### config.mk
export PLATFORM = asap7
export DESIGN_NAME = seg_decode38_flat
export DESIGN_NICKNAME = d
export VERILOG_FILES = /design/src/rtl/seg_decode38_if.sv /design/src/rtl/seg_decode38.sv /design/src/flat_wrapper.sv
export SDC_FILE = /design/constraint.sdc
export NUM_CORES = 1
export LEC_CHECK = 0
export ABC_AREA = 1
export BUFFER_PORTS_ARGS = -buffer_cell BUFx3_ASAP7_75t_R
export CAP_MARGIN = 15
export CELL_PAD_IN_SITES_DETAIL_PLACEMENT = 0
export CELL_PAD_IN_SITES_GLOBAL_PLACEMENT = 1
export CORE_ASPECT_RATIO = 1.1
export CORE_UTILIZATION = 45
export CORNER = WC
export DETAILED_ROUTE_END_ITERATION = 8
export GPL_ROUTABILITY_DRIVEN = 0
export GPL_TIMING_DRIVEN = 0
export MAX_ROUTING_LAYER = M5
export PLACE_DENSITY = 0.87
export SLEW_MARGIN = 10
export SYNTH_ARGS = -nofsm -noshare
export SYNTH_HDL_FRONTEND = slang
export SYNTH_SLANG_ARGS = --single-unit
export TNS_END_PERCENT = 10
### constraint.sdc
# times in ps, capacitances in fF
create_clock -name clk -period 523 [get_ports clk]
set_input_delay 130.75 -clock clk [delete_from_list [all_inputs] [get_ports clk]]
set_output_delay 130.75 -clock clk [all_outputs]
set_load 5 [all_outputs]
### src/rtl/seg_decode38_if.sv
// rtl/seg_decode38_if.sv - segment-bus decoder interface: enable/pattern in, decode results out
interface seg_decode38_if;
  logic       i_en;
  logic [7:0] i_seg;
  logic [2:0] o_code;
  logic [7:0] o_onehot;
  logic       o_valid;
  logic       o_err;

  modport master (output i_en, i_seg, input o_code, o_onehot, o_valid, o_err);
  modport slave  (input i_en, i_seg, output o_code, o_onehot, o_valid, o_err);
endinterface

### src/rtl/seg_decode38.sv
// rtl/seg_decode38.sv - debounced 7-seg pattern to 3-bit code / one-hot decoder
module seg_decode38 #(
  parameter int STABLE_CYC = 4,
  parameter bit ACTIVE_LOW = 1'b1
) (
  input  logic             clk,
  input  logic             rst_n,
  seg_decode38_if.slave    bus
);

  localparam int CW = $clog2(STABLE_CYC + 1);
  localparam logic [CW-1:0] CNT_MAX = CW'(STABLE_CYC);
  localparam logic [CW-1:0] CNT_ONE = CW'(1);

  typedef enum logic [1:0] {IDLE, SETTLE, VALID, ERROR} state_t;

  state_t        r_state;
  logic [7:0]    r_s_seg;
  logic [CW-1:0] r_cnt;
  logic          r_chg;
  logic [2:0]    r_code;
  logic [7:0]    r_onehot;
  logic          r_valid;
  logic          r_err;

  logic [7:0]    w_n;
  logic          w_diff;
  logic          w_known;
  logic [2:0]    w_digit;

  assign w_n    = ACTIVE_LOW ? ~bus.i_seg : bus.i_seg;
  assign w_diff = (w_n != r_s_seg);

  always_comb begin
    w_known = 1'b1;
    w_digit = 3'd0;
    case (r_s_seg)
      8'b1111_1101: w_digit = 3'd0;
      8'b0110_0000: w_digit = 3'd1;
      8'b1101_1010: w_digit = 3'd2;
      8'b1111_0010: w_digit = 3'd3;
      8'b0110_0110: w_digit = 3'd4;
      8'b1011_0110: w_digit = 3'd5;
      8'b1011_1110: w_digit = 3'd6;
      8'b1110_0000: w_digit = 3'd7;
      default:      w_known = 1'b0;
    endcase
  end

  // r_chg remembers a change seen on the decision edge, so a decision made
  // just as the input moved is held for one cycle only.
  always_ff @(posedge clk or negedge rst_n) begin
    if (!rst_n) begin
      r_state  <= IDLE;
      r_s_seg  <= 8'h00;
      r_cnt    <= '0;
      r_chg    <= 1'b0;
      r_code   <= 3'd0;
      r_onehot <= 8'h00;
      r_valid  <= 1'b0;
      r_err    <= 1'b0;
    end else if (!bus.i_en) begin
      r_state  <= IDLE;
      r_cnt    <= '0;
      r_chg    <= 1'b0;
      r_code   <= 3'd0;
      r_onehot <= 8'h00;
      r_valid  <= 1'b0;
      r_err    <= 1'b0;
    end else begin
      r_s_seg <= w_n;
      r_chg   <= w_diff;
      if (r_state == IDLE || w_diff)
        r_cnt <= CNT_ONE;
      else if (r_cnt != CNT_MAX)
        r_cnt <= r_cnt + CNT_ONE;

      case (r_state)
        IDLE: r_state <= SETTLE;
        SETTLE: begin
          r_valid <= 1'b0;
          r_err   <= 1'b0;
          if (r_cnt == CNT_MAX) begin
            if (w_known) begin
              r_state  <= VALID;
              r_code   <= w_digit;
              r_onehot <= 8'd1 << w_digit;
              r_valid  <= 1'b1;
            end else begin
              r_state  <= ERROR;
              r_onehot <= 8'h00;
              r_err    <= 1'b1;
            end
          end
        end
        VALID, ERROR: begin
          if (w_diff || r_chg) begin
            r_state  <= SETTLE;
            r_valid  <= 1'b0;
            r_err    <= 1'b0;
            r_onehot <= 8'h00;
          end
        end
        default: r_state <= IDLE;
      endcase
    end
  end

  assign bus.o_code   = r_code;
  assign bus.o_onehot = r_onehot;
  assign bus.o_valid  = r_valid;
  assign bus.o_err    = r_err;

endmodule

### src/flat_wrapper.sv
// flat-port wrapper written by rule: the top's interface ports become plain ports
module seg_decode38_flat 
#(
  parameter int STABLE_CYC = 4,
  parameter bit ACTIVE_LOW = 1'b1
)
  (clk, rst_n, bus_i_en, bus_i_seg, bus_o_code, bus_o_onehot, bus_o_valid, bus_o_err);
  seg_decode38_if bus_i ();
  input  logic clk;
  input  logic rst_n;
  input wire logic [$bits(bus_i.i_en)-1:0] bus_i_en;
  input wire logic [$bits(bus_i.i_seg)-1:0] bus_i_seg;
  output wire logic [$bits(bus_i.o_code)-1:0] bus_o_code;
  output wire logic [$bits(bus_i.o_onehot)-1:0] bus_o_onehot;
  output wire logic [$bits(bus_i.o_valid)-1:0] bus_o_valid;
  output wire logic [$bits(bus_i.o_err)-1:0] bus_o_err;
  assign bus_i.i_en = bus_i_en;
  assign bus_i.i_seg = bus_i_seg;
  assign bus_o_code = bus_i.o_code;
  assign bus_o_onehot = bus_i.o_onehot;
  assign bus_o_valid = bus_i.o_valid;
  assign bus_o_err = bus_i.o_err;
  seg_decode38 #(.STABLE_CYC(STABLE_CYC), .ACTIVE_LOW(ACTIVE_LOW)) u_core (.clk(clk), .rst_n(rst_n), .bus(bus_i));
endmodule
## Word-level counts from Yosys, hierarchy flattened

Index checks and enable logic that the tools add are counted.

| operators by class | value |
|---|---|
| $add $sub $neg | 1 |
| equal/unequal tests | 21 |
| shift-type cells | 1 |
| muxes and demuxes | 29 |
| bitwise operators | 1 |
| reduce and logical (&&, ||, !) cells | 9 |

Operator list:

| kind | number |
|---|---|
| equality test 8 bit (second input constant) | 6 |
| 2-to-1 mux 8 bit | 4 |
| 2-to-1 mux 3 bit | 7 |
| one-hot mux 3 bit (7 select lines) | 1 |
| equality test 8 x 7 -> 1 bit (second input constant) | 2 |
| one-hot mux 8 bit (2 select lines) | 1 |
| 2-to-1 mux 1 bit | 10 |
| != test 8 bit | 1 |
| inverter 8 bit | 1 |
| OR reduction 8 bit | 1 |
| left shift 1 x 3 -> 8 bit (first input constant) | 1 |
| 2-to-1 mux 2 bit | 3 |
| != test 2 x 1 -> 1 bit (second input constant) | 3 |
| != test 3 x 1 -> 1 bit (second input constant) | 2 |
| != test 3 x 2 -> 1 bit (second input constant) | 2 |
| one-hot mux 2 bit (3 select lines) | 1 |
| AND reduction 3 bit | 2 |
| equality test 2 bit (second input constant) | 2 |
| one-hot mux 1 bit (2 select lines) | 2 |
| AND reduction 2 bit | 2 |
| adder 3 x 1 -> 3 bit (second input constant) | 1 |
| equality test 3 bit (second input constant) | 1 |
| != test 3 bit (second input constant) | 1 |
| equality test 2 x 1 -> 1 bit (second input constant) | 1 |
| 3 further kinds | 4 |

| storage, ports and cells | value |
|---|---|
| bits in registers | 27 |
| bits of input ports | 11 |
| output and inout bits | 13 |

## Depth between registers and ports, before layout

Gate-level depths: netlist (run 1).

| depth | value |
|---|---|
| depth after elaboration | 7 |
| mapped depth | 11 |
| depth with buffers taken out | 10 |

## Worst setup path before layout (run 1)

No wires, ideal clock.

| timing | value |
|---|---|
| path kind | flip-flop to flip-flop |
| start point | register u_core.r_s_seg[6] |
| end point | register u_core.r_code[0], in the netlist u_core.bus.o_code[0] |
| setup time | 36.7 ps |
| arrival time | 383.9 ps |
| required time | 486.3 ps |
| slack | 102.4 ps |
| cell stages (with the launch flop) | 11 |
| buffers on the path | 0 |
| period minus slack after synthesis | 420.6 ps |
| cell sequence | DFFASRHQNx1 -> INVx2 -> NOR2x1 -> NAND2x1 -> AOI21x1 -> INVx1 -> NAND2x1 -> OAI21x1 -> AOI21x1 -> NAND2x2 -> NAND2x2 |

| between the ends | value |
|---|---|
| cells in the longest elaborated chain, start to end | 6 |
| elaborated cells on any way between the ends | 17 |
| classes of those cells | eq/ne: 9; mux: 6; reduce/logical: 2 |

RTL lines:

| item | line | RTL |
|---|---|---|
| from (decl) | seg_decode38.sv:18 | `logic [7:0] r_s_seg;` |
| from (signal assigned) | seg_decode38.sv:71 | `r_s_seg <= w_n;` |
| equality test 8 bit or equality test 8 x 7 -> 1 bit (tied branches) | seg_decode38.sv:37 | `case (r_s_seg)` |
| one-hot mux 3 bit (7 select lines) | seg_decode38.sv:37 |  |
| 2-to-1 mux 3 bit | seg_decode38.sv:84 | `if (w_known) begin` |
| 2-to-1 mux 3 bit | seg_decode38.sv:83 | `if (r_cnt == CNT_MAX) begin` |
| 2-to-1 mux 3 bit | seg_decode38.sv:78 | `case (r_state)` |
| 2-to-1 mux 3 bit | seg_decode38.sv:62 | `end else if (!bus.i_en) begin` |
| to (signal assigned) | seg_decode38.sv:86 | `r_code <= w_digit;` |
| to (decl) | seg_decode38.sv:21 | `logic [2:0] r_code;` |

Several ways; a longest one is shown, not always the timed one. The select of a mux whose other input is x is not followed.
A chain may end at the register's enable or synchronous reset.

## Final worst setup path (run 1)

Ends and elaborated chain as after synthesis.

==> flow_metrics.py, run 1 <==
metrics = {
    "status": {
        "outcome": "finished clean",
    },
    "final_layout": {
        "drive_above_1_share_pct": 25.5,
        "ff_latch_area_um2": 10.2,
        "nets": 298,
        "multi_input_area_um2": 17.0,
        "n_antenna_cell": 0,
        "area_growth_pct": 17.9,
        "num-fill-cells": 382,
    },
    "flow_run": {
        "drv_cap": 0,
    },
    "pwr": {
        "p_per_area_nw_per_um2": 2740,
        "design_power_total_uw": 96.9,
        "p_leak_uw": 0.374,
        "ir_worst_vdd_mv": 0.903,
    },
    "sta": {
        "relSlewSlack_pct": 51.7,
        "finClkSkew_ps": 8.06,
        "hold_viol_final": 0,
        "finalSetupTns_ps": 0,
        "tightest_slew_ps": 155,
        "slew_violations": 0,
        "fmax_mhz": 2220,
        "final.period_utilization_pct": 86.0,
        "finalSetupViolCount": 0,
        "fin_crit_ps": 450,
        "rsz0062_at_grt": "false",
    },
    "worst_setup_path": {
        "reg2reg_from": "u_core.r_s_seg[6]$_DFFE_PN0P_",
        "critPathCapture": "u_core.bus.o_code[0]$_DFFE_PN0P_",
        "critical_path_arrival_ps": 504,
        "critPathLaunch": "u_core.r_s_seg[6]$_DFFE_PN0P_",
        "required_ps": 577,
        "criticalPathCategory": "register to register",
        "r2r_cells": 10,
        "r2r_end": "u_core.bus.o_code[0]$_DFFE_PN0P_",
        "critPathLaunchType": "register",
        "crit_fanout": 5,
        "r2r_setup_slack_ps": 73,
        "endpoint_kind": "register",
    },
    "clocking": {
        "clockBufferDepth": 2,
        "cts_hold_buf": 0,
        "clk_latency_ps": 77,
        "clk_pin_slew_ps": 74,
        "ctsResizeCount": 0,
        "ctsRootBufferMaster": "BUFx2",
        "cts_buffers": 3,
        "cts_tree": "built",
        "post-cts-setup-buffers": 0,
        "htree_levels": 1,
        "clock-sinks": 27,
    },
    "detailed_routing": {
        "wl_m3_um": 230,
        "wire_per_inst_um": 1.28,
        "avgViaCountPerCell": 5.23,
        "drt_wl_total_um": 445,
        "dr.pass1.iters": 3,
        "wl_m4_um": 20,
        "final_antenna_net_count": 0,
        "vias": 1821,
        "wl_m2_um": 183,
        "drc_errors": 0,
        "drt_iter0_markers": 24,
    },
    "floorplanning": {
        "core_um2": 64.6,
        "die_h_um": 10.6,
        "start_util_pct": 46.4,
        "io_pins": 24,
        "die_x_um": 9.79,
        "dieArea_um2": 103,
        "rows": 31,
    },
    "global_routing": {
        "grt.overflow.total": 0,
        "grt_pass1_wl_um": 792,
        "grt_max_degree": 28,
        "grt_pass1_vias": 1802,
        "grt_usage_pct": 7.59,
    },
    "place": {
        "dp_hpwl_um": 376,
        "port_buffers": 23,
    },
    "worst_hold_path": {
        "hold_path.class": "input port to asynchronous set/reset pin",
    },
    "yosys": {
        "synth_cells": 233,
        "synth_fa_ha_area_share_pct": 0,
        "yosys.cell_types.count": 28,
        "synth_warnings": 1,
        "synth_compound_area_share_pct": 14.3,
        "synth_area_leaders": "DFFASRHQNx1, NAND2x1, NOR2x1, OAI21x1, XNOR2x1",
        "syn_avg_cell_area_um2": 0.129,
        "synth_seq_cells": 27,
        "synth_xor_area_share_pct": 5.20,
        "synthArstFlopShare_pct": 100,
        "yosys.area.top_type_share_pct": 34.1,
        "synth-simple-area-share_pct": 37.1,
        "syn_area_um2": 30.0,
        "synth_ff_type": "DFFASRHQNx1",
        "synth_comb_area_leader": "simple AND/OR/NAND/NOR gates",
        "seq_area_frac_synth_pct": 34.1,
        "yosysTopAreaCell": "DFFASRHQNx1",
    },
}
==> flip-flops by register name, summed over array words and instances, names as in the netlist <==
register	flops
u_core.bus.o_code	3
u_core.bus.o_err	1
u_core.bus.o_onehot	8
u_core.bus.o_valid	1
u_core.r_chg	1
u_core.r_cnt	3
u_core.r_s_seg	8
u_core.r_state	2
==> cells in the final DEF (no fill, tap or decap), drive strengths merged, types with 2 or more instances in the layout <==
master / Yosys / layout
NOR2: 44 / 44
NAND2: 47 / 47
DFFASRHQN: 27 / 27
AO21: 9 / 9
INV: 36 / 36
OR4: 2 / 2
XNOR2: 9 / 9
AND3: 5 / 5
AOI21: 10 / 10
AND2: 11 / 11
BUF: 8 / 35
TIEHI: 1 / 27
OAI21: 18 / 18
==> critical path: stages, from the launching register on <==
cell	delay [ps]
DFFASRHQNx1	146
INVx2	34
NOR2x1	30
NAND2x1	29
AOI21x1	33
INVx1	21
NAND2x1	23
OAI21x1	17
AOI21x1	49
NAND2x2	26
NAND2x2	17
==> logic make-up (layout without fill, tap and decap cells) <==
| logic type | count (synthesis) | after routing |
|---|---|---|
| buf+inv | 44 | 71 |
| other cells | 1 | 27 |
| flops | 27 | 27 |
| xor+xnor | 9 | 9 |
| compound gates | 39 | 39 |
| simple gates | 113 | 113 |
==> stage by stage <==
stage | setup WS [ps] | util [%] | instances | area (um2) | hold WS, ps
after floorplan | 102 | - | 259 | 31.1 | 79.1
after global placement | 50.6 | 54.1 | 344 | 35.0 | 82.6
after detailed placement | 52.9 | 54.1 | 344 | 35.0 | 83.5
after CTS | 71.3 | 54.7 | 348 | 35.4 | 52.7
after global routing | 49.8 | 54.7 | 348 | 35.4 | 51.2
final | 73.2 | 54.7 | 348 | 35.4 | 52.9
==> power by group <==
part | total, uW | switching [uW] | internal [uW]
Combinational | 33.6 | 20.4 | 12.8
Clock | 25.7 | 14.7 | 11.0
Sequential | 37.6 | 2.77 | 34.8
Total | 96.9 | 37.9 | 58.6
==> routing by layer <==
metal / track usage (%) / vias up / part of all wire, %
M2: 12.8 / 982 / 41
M5: 1.57 / 0 / 2.2
M7: - / - / 0
M4: 1.17 / 10 / 4.5
M3: 12.6 / 50 / 52
M1: - / 779 / -
M6: - / 0 / 0
==> cells in the mapped netlist, types with 5 or more instances <==
cell type and number:
BUFx6f 5, AO21x1 9, OAI21x1 18, NOR2x1 37, INVx2 7, INVx1 28, NAND2x2 8, XNOR2x1 8
NOR2x2 7, NAND2x1 39, AOI21x1 10, AND2x2 11, DFFASRHQNx1 27
==> worst min-delay path by stage <==
stage	startpoint	end	slack, ps	cells after the start
3_5_place_dp	u_core.bus.o_code[2]$_DFFE_PN0P_	u_core.bus.o_code[2]$_DFFE_PN0P_	83	1
6_report	rst_n	u_core.bus.o_code[1]$_DFFE_PN0P_	53	1
5_1_grt	rst_n	u_core.bus.o_onehot[5]$_DFFE_PN0P_	51	1
2_1_floorplan	u_core.bus.o_code[2]$_DFFE_PN0P_	u_core.bus.o_code[2]$_DFFE_PN0P_	79	1
3_3_place_gp	u_core.bus.o_code[1]$_DFFE_PN0P_	u_core.bus.o_code[1]$_DFFE_PN0P_	83	1
4_1_cts	rst_n	u_core.bus.o_code[1]$_DFFE_PN0P_	53	1
==> cell type report <==
type,count,area share (%)
inverters,36,4.86
multi-input cells,161,48.0
well taps,62,5.11
tie cells,27,3.34
clock buffers,4,1.19
repair buffers,23,5.69
flip-flops and latches,27,28.9
plain buffers,8,2.84
No activity file was read; power rests on OpenSTA's default activity.
==> run 2, diff against run 1 <==
--- a/config.mk
+++ b/config.mk
@@ -16,7 +16,6 @@
 export DETAILED_ROUTE_END_ITERATION = 8
 export GPL_ROUTABILITY_DRIVEN = 0
 export GPL_TIMING_DRIVEN = 0
-export MAX_ROUTING_LAYER = M5
 export PLACE_DENSITY = 0.87
 export SLEW_MARGIN = 10
 export SYNTH_ARGS = -nofsm -noshare
==> flow_metrics.py, run 2 (synthesis gave the netlist of run 1 again) <==
metrics = {
    "status": {
        "outcome": "finished clean",
    },
    "sta": {
        "holdWs_ps": 52.2,
        "finClkSkew_ps": 8.35,
        "hold_viol_final": 0,
        "finalSetupViolCount": 0,
        "tightest_slew_ps": 153,
        "relSlewSlack_pct": 52.1,
        "rsz0062_at_grt": "false",
        "fmax_mhz": 2230,
        "slew_violations": 0,
        "fin_crit_ps": 449,
        "final.period_utilization_pct": 85.9,
        "finalSetupTns_ps": 0,
    },
    "flow_run": {
        "drv_cap": 0,
    },
    "global_routing": {
        "grt_pass1_vias": 1807,
        "grt_max_degree": 28,
        "grt_pass1_wl_um": 792,
        "grt.overflow.total": 0,
        "grt_usage_pct": 5.82,
    },
    "worst_setup_path": {
        "endpoint_kind": "register",
        "worst-path-buf-inv": 2,
        "critPathLaunchType": "register",
        "criticalPathCategory": "register to register",
        "max_stage_delay_ps": 145,
        "path_cells": "INVx2, NOR2x1, NAND2x1, AOI21x1, INVx1, NAND2x1, OAI21x1, AOI21x1, NAND2x2, NAND2x2",
        "cpMaxStageDelayCell": "DFFASRHQNx1",
        "crit_fanout": 5,
        "required_ps": 577,
        "critical_path_arrival_ps": 503,
        "path_delay_family": "flip-flops",
    },
    "final_layout": {
        "area_growth_pct": 17.9,
        "final_common_cell": "NAND2x1",
        "drive_above_1_share_pct": 25.5,
        "fin_util_pct": 54.7,
        "fin_area_um2": 35.4,
        "n_antenna_cell": 0,
        "nets": 298,
        "layout_common_cells": "NAND2x1, NOR2x1, INVx1",
    },
    "detailed_routing": {
        "dr.pass1.iters": 2,
        "wl_m4_um": 25,
        "wire_per_inst_um": 1.28,
        "final_antenna_net_count": 0,
        "wl_m3_um": 229,
        "wl_m2_um": 178,
        "drc_errors": 0,
        "vias": 1844,
        "drt_wl_total_um": 444,
        "drt_iter0_markers": 24,
        "avgViaCountPerCell": 5.30,
    },
    "place": {
        "dp_hpwl_um": 376,
        "port_buffers": 23,
        "post_dp_cell_area_um2": 35.0,
    },
    "clocking": {
        "cts_hold_buf": 0,
        "cts_tree": "built",
        "clock-sinks": 27,
        "clockBufferDepth": 2,
        "post-cts-setup-buffers": 0,
        "clk_latency_ps": 77,
        "ctsRootBufferMaster": "BUFx2",
        "cts_buffers": 3,
        "ctsResizeCount": 0,
        "clk_pin_slew_ps": 74,
        "htree_levels": 1,
    },
    "floorplanning": {
        "die_x_um": 9.79,
        "core_um2": 64.6,
        "die_h_um": 10.6,
        "io_pins": 24,
        "dieArea_um2": 103,
        "rows": 31,
        "start_util_pct": 46.4,
    },
    "pwr": {
        "ir_worst_vdd_mv": 0.903,
        "p_leak_uw": 0.374,
        "p_per_area_nw_per_um2": 2740,
    },
    "worst_hold_path": {
        "hold_path.class": "input port to asynchronous set/reset pin",
    },
}
run 2: layout make-up:
type / count / area (um2)
Inverter: 36 / 1.72
Tie cell: 27 / 1.18
Timing Repair Buffer: 23 / 2.01
Tap cell: 62 / 1.81
Buffer: 8 / 1.01
Multi-Input combinational cell: 161 / 17.0
Fill cell: 382 / 29.2
Clock buffer: 4 / 0.423
Sequential cell: 27 / 10.2
run 2: worst paths after layout:
path,startpoint,slack [ps],depth (start not counted),end
worst max-delay path,u_core.r_s_seg[6]$_DFFE_PN0P_,74,10,u_core.bus.o_code[0]$_DFFE_PN0P_
worst min-delay path,rst_n,52,1,u_core.bus.o_code[1]$_DFFE_PN0P_
worst max register to register,u_core.r_s_seg[6]$_DFFE_PN0P_,74,10,u_core.bus.o_code[0]$_DFFE_PN0P_
worst min register to register,u_core.bus.o_code[2]$_DFFE_PN0P_,79,1,u_core.bus.o_code[2]$_DFFE_PN0P_
max in group asynchronous,rst_n,433,1,u_core.r_s_seg[4]$_DFFE_PN0P_
min in group clk,bus_i_seg[2],75,3,u_core.r_s_seg[2]$_DFFE_PN0P_
run 2: stage by stage:
| step | worst slack [ps] | power, uW | std cells |
|---|---|---|---|
| after global placement | 50.7 | 72.3 | 344 |
| after global routing | 49.7 | 101 | 348 |
| final | 74.0 | 96.8 | 348 |
| after detailed placement | 53.0 | 72.5 | 344 |
| after CTS | 71.4 | 97.7 | 348 |
| after floorplan | 102 | 66.3 | 259 |
run 2: layer usage:
layer / track usage [%] / share of wire, %
M7: 0 / 0
M3: 12.7 / 52
M2: 12.7 / 40
M5: 1.48 / 2.3
M6: 0 / 0
M4: 1.28 / 5.6
run 2: report_power, final:
group	switching [uW]	internal, uW	total (uW)
Combinational	20.4	12.8	33.5
Clock	14.7	11.0	25.7
Sequential	2.77	34.8	37.6
run 2: worst reg2reg max path: cells and delay by family, from the launching register on:
family          cells  stage delay (ps)
buf+inv             2               56
compound gates      3              101
flops               1              145
simple gates        5              125
==> run 3, diff against run 2 <==
--- a/config.mk
+++ b/config.mk
@@ -16,7 +16,7 @@
 export DETAILED_ROUTE_END_ITERATION = 8
 export GPL_ROUTABILITY_DRIVEN = 0
 export GPL_TIMING_DRIVEN = 0
-export PLACE_DENSITY = 0.87
+export PLACE_DENSITY_LB_ADDON = 0.05
 export SLEW_MARGIN = 10
 export SYNTH_ARGS = -nofsm -noshare
 export SYNTH_HDL_FRONTEND = slang
==> flow_metrics.py, run 3 (synthesis gave the netlist of run 1 again) <==
metrics = {
    "floorplanning": {
        "core_um2": 64.6,
        "rows": 31,
        "die_x_um": 9.79,
        "die_h_um": 10.6,
        "start_util_pct": 46.4,
        "io_pins": 24,
        "dieArea_um2": 103,
    },
    "clocking": {
        "clk_pin_slew_ps": 71,
        "cts_tree": "built",
        "cts_buffers": 3,
        "clock-sinks": 27,
        "ctsResizeCount": 0,
        "post-cts-setup-buffers": 0,
        "clk_latency_ps": 75,
        "htree_levels": 1,
        "cts_hold_buf": 0,
        "clockBufferDepth": 2,
        "ctsRootBufferMaster": "BUFx2",
    },
    "worst_setup_path": {
        "reg2reg_from": "u_core.r_s_seg[6]$_DFFE_PN0P_",
        "criticalPathCategory": "register to register",
        "path_delay_family": "flip-flops",
        "critPathLaunchType": "register",
        "endpoint_kind": "register",
        "crit_cells": 10,
        "r2r_setup_slack_ps": 71,
        "critical_path_arrival_ps": 502,
        "path_cells": "INVx2, NOR2x1, NAND2x1, AOI21x1, INVx1, NAND2x1, OAI21x1, AOI21x1, NAND2x2, NAND2x2",
        "max_stage_delay_ps": 146,
        "critPathLaunch": "u_core.r_s_seg[6]$_DFFE_PN0P_",
        "r2r_cells": 10,
        "worst-path-buf-inv": 2,
        "cpMaxStageDelayCell": "DFFASRHQNx1",
        "required_ps": 573,
        "crit_fanout": 5,
    },
    "sta": {
        "finalSetupViolCount": 0,
        "setup_ws_ps": 70.6,
        "slew_violations": 0,
        "relSlewSlack_pct": 49.9,
        "rsz0062_at_grt": "false",
        "finClkSkew_ps": 8.94,
        "holdWs_ps": 54.4,
        "fmax_mhz": 2210,
        "fin_crit_ps": 452,
        "finalSetupTns_ps": 0,
        "hold_viol_final": 0,
        "final.period_utilization_pct": 86.5,
        "tightest_slew_ps": 160,
    },
    "final_layout": {
        "layout.cells.non_filler": 348,
        "fin_util_pct": 54.5,
        "final_common_cell": "NAND2x1",
        "area_growth_pct": 17.5,
        "nets": 298,
        "n_antenna_cell": 0,
        "layout_common_cells": "NAND2x1, NOR2x1, INVx1",
        "num-fill-cells": 403,
        "drive_above_1_share_pct": 25.5,
    },
    "detailed_routing": {
        "wire_per_inst_um": 1.37,
        "wl_m4_um": 22,
        "avgViaCountPerCell": 5.31,
        "final_antenna_net_count": 0,
        "drc_errors": 0,
        "wl_m3_um": 253,
        "drt_iter0_markers": 8,
        "wl_m2_um": 189,
        "drt_wl_total_um": 477,
        "topRoutingLayerUsed": "M5",
        "dr.pass1.iters": 2,
        "vias": 1848,
    },
    "global_routing": {
        "grt_pass1_wl_um": 790,
        "grt_max_degree": 28,
        "grt_pass1_vias": 1814,
        "grt_usage_pct": 5.89,
        "grt.overflow.total": 0,
    },
    "pwr": {
        "p_leak_uw": 0.371,
        "ir_worst_vdd_mv": 0.890,
        "p_per_area_nw_per_um2": 2590,
    },
    "place": {
        "dp_hpwl_um": 395,
        "dp.cells": 344,
        "port_buffers": 23,
        "dp_slack_ps": 50.4,
    },
    "worst_hold_path": {
        "hold_path.class": "input port to asynchronous set/reset pin",
    },
    "status": {
        "outcome": "finished clean",
    },
    "flow_run": {
        "drv_cap": 0,
    },
}
## run 3: changes by cell type in the layout (fill, tap and decap cells not counted)
cell	previous run	this run
BUFx10	1	0
BUFx2	4	5
## run 3: cell type report
cell class	count	area, um2	area share [%]
Clock buffer	4	0.292	0.827
Timing Repair Buffer	23	2.01	5.71
Buffer	8	1.01	2.85
Inverter	36	1.72	4.88
Sequential cell	27	10.2	29.0
Multi-Input combinational cell	161	17.0	48.2
Tap cell	62	1.81	5.13
Tie cell	27	1.18	3.35
## run 3: report_power, final
part	leakage, uW	total [uW]	switching [uW]	internal, uW
sequential	0.0568	37.6	2.80	34.8
clock	0.00377	20.0	13.9	6.10
combinational	0.310	33.8	20.7	12.8
## run 3: worst reg2reg max path: stages (launching register included)
cell and delay [ps]:
DFFASRHQNx1 146, INVx2 35, NOR2x1 31, NAND2x1 29
AOI21x1 33, INVx1 21, NAND2x1 22, OAI21x1 17
AOI21x1 49, NAND2x2 27, NAND2x2 18
## run 3: worst paths after layout
kind,to
worst min-delay path,u_core.r_s_seg[6]$_DFFE_PN0P_
min in group clk,u_core.bus.o_code[1]$_DFFE_PN0P_
worst max-delay path,u_core.bus.o_code[0]$_DFFE_PN0P_
worst min register to register,u_core.bus.o_code[1]$_DFFE_PN0P_
worst max register to register,u_core.bus.o_code[0]$_DFFE_PN0P_
max in group asynchronous,u_core.bus.o_err$_DFFE_PN0P_
## run 3: stage by stage
| stage | instance area, um2 | total power [uW] |
|---|---|---|
| 2_1_floorplan | 31.1 | 66.3 |
| 3_3_place_gp | 35.0 | 72.6 |
| 3_5_place_dp | 35.0 | 72.8 |
| 4_1_cts | 35.3 | 92.7 |
| 5_1_grt | 35.3 | 95.5 |
| 6_report | 35.3 | 91.4 |
## run 3: routing by layer
metal | vias up | track usage, %
M7 | - | 0
M6 | 0 | 0
M5 | 0 | 1.40
M4 | 14 | 1.48
M3 | 50 | 13.2
M2 | 1007 | 12.3
M1 | 777 | -
